File: config.mk
export PLATFORM = ihp-sg13g2
export DESIGN_NAME = apb4_master_ctrl
export DESIGN_NICKNAME = d
export VERILOG_FILES = /design/src/rtl/apb_bridge_pkg.sv /design/src/rtl/apb_addr_decoder.sv /design/src/rtl/apb4_master_ctrl.sv
export SDC_FILE = /design/constraint.sdc
export NUM_CORES = 1
export LEC_CHECK = 0
export ABC_AREA = 1
export BUFFER_PORTS_ARGS = -buffer_cell sg13g2_buf_2
export CAP_MARGIN = 20
export CORE_MARGIN = 22
export CORE_UTILIZATION = 51
export DETAILED_ROUTE_END_ITERATION = 12
export PLACE_DENSITY = 0.88
export SETUP_SLACK_MARGIN = 0.1
export SYNTH_ARGS = -nofsm -noshare
export SYNTH_HDL_FRONTEND = slang
export SYNTH_HIERARCHICAL = 1
export SYNTH_SLANG_ARGS = --single-unit
File: constraint.sdc
create_clock -name pclk -period 2.98 [get_ports pclk]
set_input_delay 0.149 -clock pclk [delete_from_list [all_inputs] [get_ports pclk]]
set_output_delay 0.149 -clock pclk [all_outputs]
set_load 0.05 [all_outputs]
File: src/rtl/apb_bridge_pkg.sv
// apb_bridge_pkg: types and constants shared across the AXI4-Lite-to-APB bridge
package apb_bridge_pkg;

    localparam int BR_ADDR_W = 32;
    localparam int BR_DATA_W = 32;

    localparam int PPROT_PRIV  = 0;
    localparam int PPROT_NSEC  = 1;
    localparam int PPROT_INSTR = 2;

    typedef enum logic [1:0] {IDLE, SETUP, ACCESS, RESP} state_t;

    typedef struct packed {
        logic [BR_ADDR_W-1:0]   addr;
        logic [BR_DATA_W-1:0]   wdata;
        logic [BR_DATA_W/8-1:0] wstrb;
        logic                   write;
        logic [2:0]             prot;
    } apb_cmd_t;

    typedef struct packed {
        logic [BR_DATA_W-1:0] rdata;
        logic                 err;
        logic                 write;
    } apb_rsp_t;

endpackage

File: src/rtl/apb_addr_decoder.sv
// apb_addr_decoder: top address bits -> slave index, one-hot select and decode error
module apb_addr_decoder
    import apb_bridge_pkg::*;
#(
    parameter int ADDR_W  = 32,
    parameter int NUM_SLV = 4
) (
    input  logic [ADDR_W-1:0]  i_addr,
    output logic [NUM_SLV-1:0] o_sel,
    output logic [3:0]         o_idx,
    output logic               o_dec_err
);

    localparam int SW = (NUM_SLV > 1) ? $clog2(NUM_SLV) : 0;

    // A shift by the full width yields slave 0 when there is only one slave
    assign o_idx     = 4'(i_addr >> (ADDR_W - SW));
    assign o_dec_err = {28'd0, o_idx} >= 32'(NUM_SLV);
    assign o_sel     = o_dec_err ? '0 : NUM_SLV'(1) << o_idx;

endmodule

File: src/rtl/apb4_master_ctrl.sv
// apb4_master_ctrl: single-outstanding APB4 master with slave decode, PREADY timeout and response port
module apb4_master_ctrl
    import apb_bridge_pkg::*;
#(
    parameter int ADDR_W      = 32,
    parameter int DATA_W      = 32,
    parameter int NUM_SLV     = 4,
    parameter int TIMEOUT_CYC = 256
) (
    input  logic                      pclk,
    input  logic                      presetn,
    input  logic                      cmd_valid,
    output logic                      cmd_ready,
    input  logic [ADDR_W-1:0]         cmd_addr,
    input  logic [DATA_W-1:0]         cmd_wdata,
    input  logic [DATA_W/8-1:0]       cmd_wstrb,
    input  logic                      cmd_write,
    input  logic [2:0]                cmd_prot,
    output logic                      rsp_valid,
    input  logic                      rsp_ready,
    output logic [DATA_W-1:0]         rsp_rdata,
    output logic                      rsp_err,
    output logic                      rsp_write,
    output logic [ADDR_W-1:0]         PADDR,
    output logic [DATA_W-1:0]         PWDATA,
    output logic                      PWRITE,
    output logic [DATA_W/8-1:0]       PSTRB,
    output logic [2:0]                PPROT,
    output logic [NUM_SLV-1:0]        PSEL,
    output logic                      PENABLE,
    input  logic [NUM_SLV*DATA_W-1:0] PRDATA,
    input  logic [NUM_SLV-1:0]        PREADY,
    input  logic [NUM_SLV-1:0]        PSLVERR
);

    localparam int CW = (TIMEOUT_CYC > 1) ? $clog2(TIMEOUT_CYC) : 1;

    state_t              r_state, w_next;
    logic [ADDR_W-1:0]   r_addr;
    logic [DATA_W-1:0]   r_wdata, r_rdata, w_prdata;
    logic [DATA_W/8-1:0] r_wstrb;
    logic                r_write, r_err;
    logic [2:0]          r_prot;
    logic [CW-1:0]       r_cnt;
    logic [NUM_SLV-1:0]  w_sel;
    logic [3:0]          w_idx;
    logic                w_dec_err, w_ready, w_slverr, w_timeout;

    apb_addr_decoder #(.ADDR_W(ADDR_W), .NUM_SLV(NUM_SLV)) u_dec (
        .i_addr    (r_addr),
        .o_sel     (w_sel),
        .o_idx     (w_idx),
        .o_dec_err (w_dec_err)
    );

    // Pick the addressed slave's read data slice
    always_comb begin
        w_prdata = '0;
        for (int i = 0; i < NUM_SLV; i++)
            if (w_idx == 4'(i)) w_prdata = PRDATA[i*DATA_W +: DATA_W];
    end

    assign w_ready   = |(PREADY & w_sel);
    assign w_slverr  = |(PSLVERR & w_sel);
    assign w_timeout = (TIMEOUT_CYC != 0) && (r_cnt == CW'(TIMEOUT_CYC - 1));

    assign PADDR     = r_addr;
    assign PWDATA    = r_wdata;
    assign PWRITE    = r_write;
    assign PSTRB     = r_wstrb;
    assign PPROT     = r_prot;
    assign rsp_rdata = r_rdata;
    assign rsp_err   = r_err;
    assign rsp_write = r_write;

    // Transfer state register
    always_ff @(posedge pclk or negedge presetn)
        if (!presetn) r_state <= IDLE;
        else          r_state <= w_next;

    // Next state plus handshake and APB phase outputs
    always_comb begin
        w_next    = r_state;
        cmd_ready = 1'b0;
        rsp_valid = 1'b0;
        PSEL      = '0;
        PENABLE   = 1'b0;
        case (r_state)
            IDLE: begin
                cmd_ready = cmd_valid;
                if (cmd_valid) w_next = SETUP;
            end
            SETUP: begin
                PSEL   = w_sel;
                w_next = w_dec_err ? RESP : ACCESS;
            end
            ACCESS: begin
                PSEL    = w_sel;
                PENABLE = 1'b1;
                if (w_ready || w_timeout) w_next = RESP;
            end
            RESP: begin
                rsp_valid = 1'b1;
                cmd_ready = rsp_ready && cmd_valid;
                if (rsp_ready) w_next = cmd_valid ? SETUP : IDLE;
            end
            default: w_next = IDLE;
        endcase
    end

    // Capture the command; reads carry zero data and strobes onto the bus
    always_ff @(posedge pclk or negedge presetn)
        if (!presetn) begin
            r_addr  <= '0;
            r_wdata <= '0;
            r_wstrb <= '0;
            r_write <= 1'b0;
            r_prot  <= '0;
        end else if (cmd_ready) begin
            r_addr  <= cmd_addr;
            r_wdata <= cmd_write ? cmd_wdata : '0;
            r_wstrb <= cmd_write ? cmd_wstrb : '0;
            r_write <= cmd_write;
            r_prot  <= cmd_prot;
        end

    // Latch the response: slave data on PREADY, forced error on decode miss or timeout
    always_ff @(posedge pclk or negedge presetn)
        if (!presetn) begin
            r_rdata <= '0;
            r_err   <= 1'b0;
        end else if (r_state == SETUP && w_dec_err) begin
            r_rdata <= '0;
            r_err   <= 1'b1;
        end else if (r_state == ACCESS && w_ready) begin
            r_rdata <= (r_write || w_slverr) ? '0 : w_prdata;
            r_err   <= w_slverr;
        end else if (r_state == ACCESS && w_timeout) begin
            r_rdata <= '0;
            r_err   <= 1'b1;
        end

    // Count ACCESS cycles; cleared whenever not in ACCESS so it restarts on entry
    always_ff @(posedge pclk or negedge presetn)
        if (!presetn) r_cnt <= '0;
        else          r_cnt <= (r_state == ACCESS) ? r_cnt + 1'b1 : '0;

endmodule

; ---- Yosys cells after proc, flatten, opt, wreduce, memory -nomap -nowiden
; Index checks and enable logic that the tools add are counted.
[word_totals]
inputBits = 212
word_cells = 62
output_inout_bits = 113
latchBits = 0
register_bits = 115
mem_count = 0
mem_bits_ro = 0
ram_bits = 0
[op_classes]
magnitude_cmp = 1
n_reduce_logical = 13
n_addsub = 1
n_shift = 1
n_mux = 25
eq_ne = 10
bitwise_logic = 2
div_mod_pow = 0
mul = 0
[ops]
columns = op, count
row1 = $mux W32, 9
row2 = $mux W4, 3
row3 = $add A8 B1 Y8 const B, 1
row4 = $and A4 B4 Y4, 2
row5 = $eq A2 B2 Y1 const B, 4
row6 = $eq A8 B8 Y1 const B, 1
row7 = $mux W8, 1
row8 = $pmux W2 S4, 1
row9 = $reduce_or A4 Y1, 2
row10 = $mux W1, 7
row11 = $mux W2, 3
row12 = $ne A2 B2 Y1 const B, 3
row13 = $eq A2 B1 Y1 const B, 2
row14 = $logic_and A1 B1 Y1, 4
row15 = $logic_not A4 Y1, 1
row16 = $shl A1 B2 Y4 const A, 1
row17 = $ge A2 B3 Y1 const B, 1
row18 = $reduce_and A3 Y1, 1
row19 = $reduce_bool A3 Y1, 1
row20 = $logic_not A2 Y1, 1
row21 = $logic_or A1 B1 Y1, 2
row22 = $pmux W1 S2, 1
row23 = $reduce_or A2 Y1, 1

; ---- Depth between registers and ports, before layout
; Gate-level depths: netlist (run 1).
[logic_depth]
ltp_word = 8
mapped_depth = 11
ltp_nobuf = 10

; ---- Cells and area by module
; The synthesis (run 1) kept the hierarchy.
[by_module_without_submodules]
columns = module, area_per_inst_um2, cells_per_inst, seq_area_each_um2, instances
row1 = apb4_master_ctrl, 9916.9, 569, 5633.7, 1
row2 = apb_addr_decoder, 105.2, 13, 0.0, 1

; ---- Worst setup path after synthesis (run 1)
; No wires, ideal clock.
[synth_path]
path_kind = register to register
start = register r_addr[30], in the netlist PADDR[30]
end = register r_rdata[12], in the netlist rsp_rdata[12]
required_time_ps = 2862
setup_ps = 118
arrival_ps = 1173
n_path_buf = 2
synth_period_minus_slack_ps = 1291
path_slack_ps = 1689
path_stages_with_launch = 9
path_cell_list = dfrbpq_1 > buf_1 > inv_1 > nor4_2 > buf_1 > a22oi_1 > nand2_1 > nand2_2 > nand2_1
[synth_via]
elab_chain_cells = 8
word_cells_on_any_way = 22
classes_between = order compare: 1 / eq/ne: 3 / shift: 1 / mux: 8 / bitwise: 2 / reduce/logical: 7
[synth_lines]
columns = item, line
row1 = start: declaration, apb4_master_ctrl.sv:39  ; logic [ADDR_W-1:0] r_addr;
row2 = start signal: assignment, apb4_master_ctrl.sv:120  ; r_addr <= cmd_addr;
row3 = "$ge A2 B3 Y1, or another cell as far along", apb_addr_decoder.sv:18  ; assign o_dec_err = {28'd0, o_idx} >= 32'(NUM_SLV);
row4 = $mux W4 or $mux W32 (tied branches), "apb_addr_decoder.sv:19, apb4_master_ctrl.sv:60"
row5 = $and A4 B4 Y4 or $mux W32 (tied branches), "apb4_master_ctrl.sv:64, apb4_master_ctrl.sv:60"
row6 = $reduce_or A4 Y1 or $mux W32 (tied branches), "apb4_master_ctrl.sv:64, apb4_master_ctrl.sv:60"
row7 = $logic_or A1 B1 Y1 or $mux W32 (tied branches), "apb4_master_ctrl.sv:136, apb4_master_ctrl.sv:60"
row8 = $mux W32, apb4_master_ctrl.sv:136  ; r_rdata <= (r_write || w_slverr) ? '0 : w_prdata;
row9 = $mux W32, apb4_master_ctrl.sv:135  ; end else if (r_state == ACCESS && w_ready) begin
row10 = $mux W32, apb4_master_ctrl.sv:132  ; end else if (r_state == SETUP && w_dec_err) begin
row11 = end signal: assignment, apb4_master_ctrl.sv:136
row12 = end: declaration, apb4_master_ctrl.sv:40  ; logic [DATA_W-1:0] r_wdata, r_rdata, w_prdata;
; Several ways; a longest one is shown, not always the timed one.
; A chain may end at the register's enable or synchronous reset.

; ---- Worst setup path after layout (run 1)
[layout_path]
start = register r_addr[30], in the netlist PADDR[30]
end = register r_rdata[26], in the netlist rsp_rdata[26]
[layout_via]
elab_chain_cells = 8
word_cells_on_any_way = 22
classes_between = order compare: 1 / eq/ne: 3 / shift: 1 / mux: 8 / bitwise: 2 / reduce/logical: 7
[layout_lines]
columns = item, line
row1 = $ge A2 B3 Y1 or $shl A1 B2 Y4 (tied branches), "apb_addr_decoder.sv:18, apb_addr_decoder.sv:19"
row2 = $mux W4 *, apb_addr_decoder.sv:19  ; assign o_sel = o_dec_err ? '0 : NUM_SLV'(1) << o_idx;
row3 = via w_sel[0], apb4_master_ctrl.sv:45  ; logic [NUM_SLV-1:0] w_sel;
row4 = $and A4 B4 Y4, apb4_master_ctrl.sv:64  ; assign w_slverr = |(PSLVERR & w_sel);
row5 = $reduce_or A4 Y1, apb4_master_ctrl.sv:64
row6 = $logic_or A1 B1 Y1, apb4_master_ctrl.sv:136
row7 = $mux W32, apb4_master_ctrl.sv:136
row8 = $mux W32, apb4_master_ctrl.sv:135
row9 = $mux W32, apb4_master_ctrl.sv:132
; Mark *: on every way through the listed nets, which the timed path passes. The rest lies on a longest branch.

==> results.md, run 1 <==
* WHS Path Cells at 3
* Flops & latches, synth at 115
* Worst skew pair latency at 370 ps
* Root Driver: buf_8
* Io pins at 325
* Max IR drop VDD at 6440 uV
* Post-synth cell types at 24
* Status: finished with violations
* Dpl hpwl at 25.0 mm
* Worst endpoint required time at 3220 ps
* Drc violations at 0
* Syn Area/Cell at 17.2 sq um
* Post-CTS Setup Bufs at 0
* H-tree levels at 5
* Area growth, synth to finish at 57.2%
* CTS tree: done
* Critical Path AT at 2150 ps
* Top Family by Delay on Critical Path: buffers and inverters
* Clk slew on worst S/H paths at 20 ps
* CP max stage delay at 270 ps
* Yosys warning count at 4
* Hold path start: cmd_wdata[26]
* Place WS at 1210 ps
* Total Nets Final at 1262
* R2r setup slk at 1080 ps
* Largest area contributor in the netlist: dfrbpq_1
* Chip Width at 184 um
* Post-Route WL at 39.0 mm
* Reg2reg start: PADDR[30]
* Die area at 33900 sq um
* Mapped cell area at 10000 sq um
* Cell Rows at 36
* Hold Path Sink: PWDATA[26]
* Die Height at 184 um
* Max Cap Viol at 0
* Gr ovfl total at 0
* Setup TNS at 0 ps
* Worst r2r path cells at 9
* P_leak at 381 nW
* Hold_ws at 20.0 ps
* Failing checks: fanout limit
* TAP cells at 0
* Crit-path most repeated cell: buf_1
* Total track usage at 15.2%
* Reg2reg end: rsp_rdata[26]
* Hold crit path type: in -> reg
* Starting Density at 52.7%
* Post-CTS resize count at 0
* Fill count at 612
* Final hold vios at 0
* Final setup viols at 0
* CTS max path bufs at 3
* Num CTS Buffers at 49
* Post-synthesis sequential area ratio at 56.2%
* Pwr Density at 536 nW/um^2
* Share of layout cells above drive strength 1 at 39.7%
* F_max at 0.526 GHz
* Slowest stage cell on the critical path: buf_1
* Final period util at 63.8%
* Slew HR at 64.7%
* Buffer and inverter count on the worst path at 3
* Gpl congestion at 0.633
* Largest net degree at the start of global routing at 35
* Diode count at 0
* Synth area leaders: dfrbpq_1, nand2_1, a22oi_1
* Placed Area at 13000 sq um
* Core Region at 19000 sq um
* Worst Setup Slack, final at 1080 ps
* IO buf count at 324
* Worst-path fanout max at 8
* Vias in the first global route at 6721
* Clock skew at 12.9 ps
* Crit Path Class: reg -> reg
* Final Max Slew Viols at 0
* Max-fanout violation count at 1
* Wirelength per Cell at 36.8 um
* Global-route wire length before repair at 55.3 mm
* Mapped Cells at 582
* Crit. End Element: flip-flop
* Slew at the pin with the worst max-slew slack at 885 ps
* Vias at 6745
* Antenna-violating nets left at 0
* Antenna violations before repair at 0
* First-iteration detailed-routing DRC count at 702
* RSZ-0062 raised after global routing: no
* Post-synth top area share at 56.2%
* Average vias per placed instance at 6.36
* Clk sinks at 115
* Startpoint class of the critical path: flip-flop
* Crit path cell chain: buf_1 -> nor2_1 -> a221oi_1 -> nand3b_1 -> nor2_2 -> buf_1 -> buf_1 -> nand2_2 -> nand2_1
* Post-Route Utilization at 82.9%
* Post-layout min period at 1900 ps
* Fin area at 15800 sq um
* First-pass iteration count of the detailed router at 4
==> cell families (layout without fill, tap and decap cells) <==
| group | count (synthesis) | after routing | synth area share (%) |
|---|---|---|---|
| simple gates | 225 | 225 | 19.2 |
| flops | 115 | 115 | 56.2 |
| mux | 35 | 35 | 6.34 |
| other cells | 1 | 3 | 0.0724 |
| buf+inv | 98 | 575 | 7.13 |
| compound gates | 108 | 108 | 11.0 |
==> placed cells by master (no fill, tap or decap) <==
| cell type | n |
|---|---|
| a21oi_1 | 1 |
| a221oi_1 | 2 |
| a22oi_1 | 65 |
| buf_1 | 60 |
| buf_16 | 16 |
| buf_2 | 325 |
| buf_8 | 33 |
| dfrbpq_1 | 115 |
| dlygate4sd3_1 | 71 |
| inv_1 | 65 |
| inv_2 | 5 |
| mux2_1 | 35 |
| nand2_1 | 123 |
| nand2_2 | 32 |
| nand3_1 | 35 |
| nand3b_1 | 1 |
| nand4_1 | 1 |
| nor2_1 | 13 |
| nor2_2 | 5 |
| nor2b_1 | 4 |
| nor3_1 | 6 |
| nor3_2 | 1 |
| nor4_2 | 4 |
| o21ai_1 | 40 |
| tielo | 3 |
==> where the power goes <==
part           total [mW]  switching (mW)  internal (mW)
registers            3.26           0.287           2.97
logic                2.90            2.03          0.863
clock network        2.29           0.689           1.60
total                8.45            3.01           5.44
==> metal layers <==
layer / vias to the layer above / track usage (%) / routed length, um
Metal1: 2997 / - / -
Metal2: 3241 / 41.0 / 20100
Metal3: 501 / 20.2 / 14900
Metal4: 6 / 2.28 / 4000
Metal5: - / 0 / 12
==> worst reg2reg max path: stages, from the launching register on <==
cell      delay [ps]
dfrbpq_1         240
buf_1            210
nor2_1           130
a221oi_1         180
nand3b_1         170
nor2_2           220
buf_1            270
buf_1            250
nand2_2           70
nand2_1           50
==> state kept, by name, summed over array words and instances (netlist names) <==
name       count
r_cnt          8
rsp_err        1
rsp_rdata     32
PADDR         32
PWDATA        32
PPROT          3
r_state        2
PSTRB          4
PWRITE         1
==> area by class of cell <==
cell class,instances,area (sq um),share of cell area (%)
Multi-Input combinational cell,368,3670,23.3
Sequential cell,115,5630,35.7
Timing Repair Buffer,456,4540,28.8
Inverter,57,319,2.03
Tie cell,3,21.8,0.138
Clock buffer,49,1500,9.54
Clock inverter,13,70.8,0.449
==> worst max-delay path by stage <==
| stage | start | to | slack, ps | cells after the start |
|---|---|---|---|---|
| 2_1_floorplan | PADDR[30] | rsp_rdata[12] | 1690 | 8 |
| 3_3_place_gp | PADDR[30] | rsp_rdata[26] | 1270 | 12 |
| 3_5_place_dp | PADDR[30] | rsp_rdata[21] | 1210 | 12 |
| 4_1_cts | PADDR[31] | rsp_rdata[29] | 1160 | 12 |
| 5_1_grt | PADDR[30] | rsp_rdata[26] | 990 | 12 |
| 6_report | PADDR[30] | rsp_rdata[26] | 1080 | 9 |
==> stage by stage <==
stage               cells  total power [mW]
global route         1061              8.68
detailed placement    928              5.92
global placement      928              5.86
floorplan             584              5.02
CTS                  1059              8.27
finish               1061              8.45
==> synthesized netlist by cell type <==
library cell	count
a21oi_1	1
nor3_2	1
nand3_1	35
a22oi_1	65
tielo	1
nand2_2	32
a221oi_1	2
dfrbpq_1	115
inv_2	5
nand2_1	123
buf_4	5
inv_1	52
buf_1	26
buf_2	7
nand4_1	1
nor4_2	4
nand3b_1	1
nor2_2	5
buf_8	3
nor2_1	13
o21ai_1	40
mux2_1	35
nor2b_1	4
nor3_1	6
==> what timing repair did <==
action,in CTS,in global routing
endpoints found under the hold margin,69,2
setup endpoints to repair,0,0
hold buffers,69,2
Note: power is estimated with default switching activity, not from simulation.
==> inputs of run 2 (changes only) <==
- CORE_UTILIZATION: 51 -> 42
- PLACE_DENSITY: 0.88 -> 0.77
- clock period: 2.98 -> 1.6 ns (I/O delays scaled with it)
==> run 2 against run 1 <==
The flow still finishes with violations (fanout limit). Clock-buffer cell count stayed put. Non-clock buffer count is 38 higher. Combinational power is 87% higher. Hold slack worse by 2.4 ps. Critical path depth stayed put. Global-route usage is 3.6 points lower. Fmax is 39% higher.
==> results.md, run 2 (synthesized netlist as in run 1, its figures left out) <==
* RSZ-0062 raised after global routing: no
* Worst skew pair latency at 370 ps (about the same)
* Final Max Slew Viols at 0 (unchanged)
* Failing checks: fanout limit
* Setup TNS at 0 ps (unchanged)
* Drc violations at 0 (unchanged)
* Total track usage at 11.6% (-3.6 points)
* Hold path start: PRDATA[5]
* Gpl congestion at 0.596 (-5.8%)
* Num CTS Buffers at 49 (unchanged)
* Vias at 6264 (-7.1%)
* Worst Setup Slack, final at 230 ps (-848 ps)
* CTS max path bufs at 3 (unchanged)
* Share of layout cells above drive strength 1 at 40.5% (+0.81 points)
* Die area at 39400 sq um (+16%)
* Critical Path AT at 1610 ps (-540 ps)
* Hold Path Sink: rsp_rdata[5]
* Wirelength per Cell at 31.6 um (-14%)
* Max Cap Viol at 0 (unchanged)
* Core Region at 23300 sq um (+23%)
* Final setup viols at 0 (unchanged)
* Clock skew at 10.1 ps (-2.80 ps)
* Vias in the first global route at 6310 (-6.1%)
* Status: finished with violations
* Global-route wire length before repair at 49.9 mm (-9.8%)
* Post-layout min period at 1370 ps (-532 ps)
* Diode count at 0 (unchanged)
* Place WS at 139 ps (-1070 ps)
* Crit. End Element: flip-flop
* Io pins at 325 (unchanged)
* Max-fanout violation count at 1 (unchanged)
* First-pass iteration count of the detailed router at 5 (+1)
* Worst endpoint required time at 1840 ps (-1380 ps)
* P_leak at 607 nW (+59%)
* Cell Rows at 40 (+11%)
* F_max at 0.730 GHz (+39%)
* R2r setup slk at 230 ps (-850 ps)
* Worst r2r path cells at 9 (unchanged)
* Area growth, synth to finish at 63.5%
* Final period util at 85.6% (+22 points)
* Max IR drop VDD at 20900 uV (+220%)
* Clk sinks at 115 (unchanged)
* Antenna-violating nets left at 0 (unchanged)
* Crit Path Class: reg -> reg
* Most frequent cells in the layout: buf_2, nand2_1, dfrbpq_1, dlygate4sd3_1
* Clk slew on worst S/H paths at 20 ps (about the same)
* Total power at 15.6 mW (+85%)
* TAP cells at 0 (unchanged)
* IO buf count at 324 (unchanged)
* Slew at the pin with the worst max-slew slack at 881 ps (-3.31 ps)
* CTS tree: done
* WHS Path Cells at 5 (+2)
* Chip Width at 198 um (+7.8%)
* Slew HR at 64.8% (+0.13 points)
* Antenna violations before repair at 0 (unchanged)
* Startpoint class of the critical path: flip-flop
* Die Height at 198 um (+7.8%)
* Reg2reg end: rsp_rdata[24]
* Average vias per placed instance at 5.70 (-10%)
* Hold crit path type: in -> reg
* Commonest non-fill, non-tap cell in the layout: buf_2
* Gr ovfl total at 0 (unchanged)
* H-tree levels at 5 (unchanged)
* Worst-path fanout max at 8 (unchanged)
* Pwr Density at 952 nW/um^2 (+78%)
* Starting Density at 43.0% (-9.7 points)
* Root Driver: buf_8
* Largest net degree at the start of global routing at 35 (unchanged)
* Reg2reg start: PADDR[31]
* Post-Route WL at 34.8 mm (-11%)
* First-iteration detailed-routing DRC count at 474 (-32%)
* Dpl hpwl at 25.7 mm (+2.9%)
* Final hold vios at 0 (unchanged)
* Total Nets Final at 1300 (+3.0%)
run 2: cell count changes in the layout (fill, tap and decap cells not counted), sizes merged:
cell / change
buf: +23
dlygate4sd3: +15
run 2: worst max path at each step:
stage	cells after the start	start	slack [ps]	end
2_1_floorplan	8	PADDR[30]	310	rsp_rdata[12]
3_3_place_gp	8	r_state[0]	190	PPROT[0]
3_5_place_dp	8	r_state[0]	140	PADDR[29]
4_1_cts	8	r_state[0]	110	PADDR[29]
5_1_grt	8	r_state[0]	100	PWDATA[30]
6_report	9	PADDR[31]	230	rsp_rdata[24]
run 2: final cells by class:
cell class | count | area, sq um
Clock inverter | 13 | 70.8
Inverter | 57 | 319
Multi-Input combinational cell | 368 | 3680
Timing Repair Buffer | 494 | 5160
Fill cell | 1014 | 6910
Tie cell | 3 | 21.8
Clock buffer | 49 | 1500
Sequential cell | 115 | 5630
run 2: what timing repair did:
item,CTS,global route
setup buffers,0,7
gates resized for setup,0,3
hold buffers,86,0
endpoints found under the setup margin,0,41
hold endpoints to repair,83,0
run 2: where the power goes:
| part | switching (mW) | internal [mW] |
|---|---|---|
| registers | 0.477 | 5.53 |
| logic | 3.63 | 1.79 |
| clock network | 1.18 | 2.98 |
run 2: worst max-delay path: stages (launching register included):
cell,delay (ps)
dfrbpq_1,260
buf_1,150
inv_1,70
nor4_2,100
buf_2,160
buf_1,210
a22oi_1,110
nand2_1,100
nand2_2,60
nand2_1,30
run 2: routing by layer:
| metal | wire (um) | global-route usage [%] |
|---|---|---|
| Metal2 | 19900 | 32.7 |
| Metal3 | 12500 | 14.8 |
| Metal4 | 2380 | 1.07 |
| Metal5 | 0 | 0 |
run 2: per-stage QoR:
| step | instance area [sq um] | utilization (%) | hold WS (ps) | cells |
|---|---|---|---|---|
| 6_report | 16400 | 70.3 | 17.6 | 1099 |
| 3_3_place_gp | 13300 | 57.1 | 254 | 944 |
| 3_5_place_dp | 13300 | 57.1 | 257 | 944 |
| 2_1_floorplan | 10000 | - | 177 | 584 |
| 5_1_grt | 16400 | 70.3 | 2.62 | 1099 |
| 4_1_cts | 16300 | 69.9 | 0.331 | 1092 |
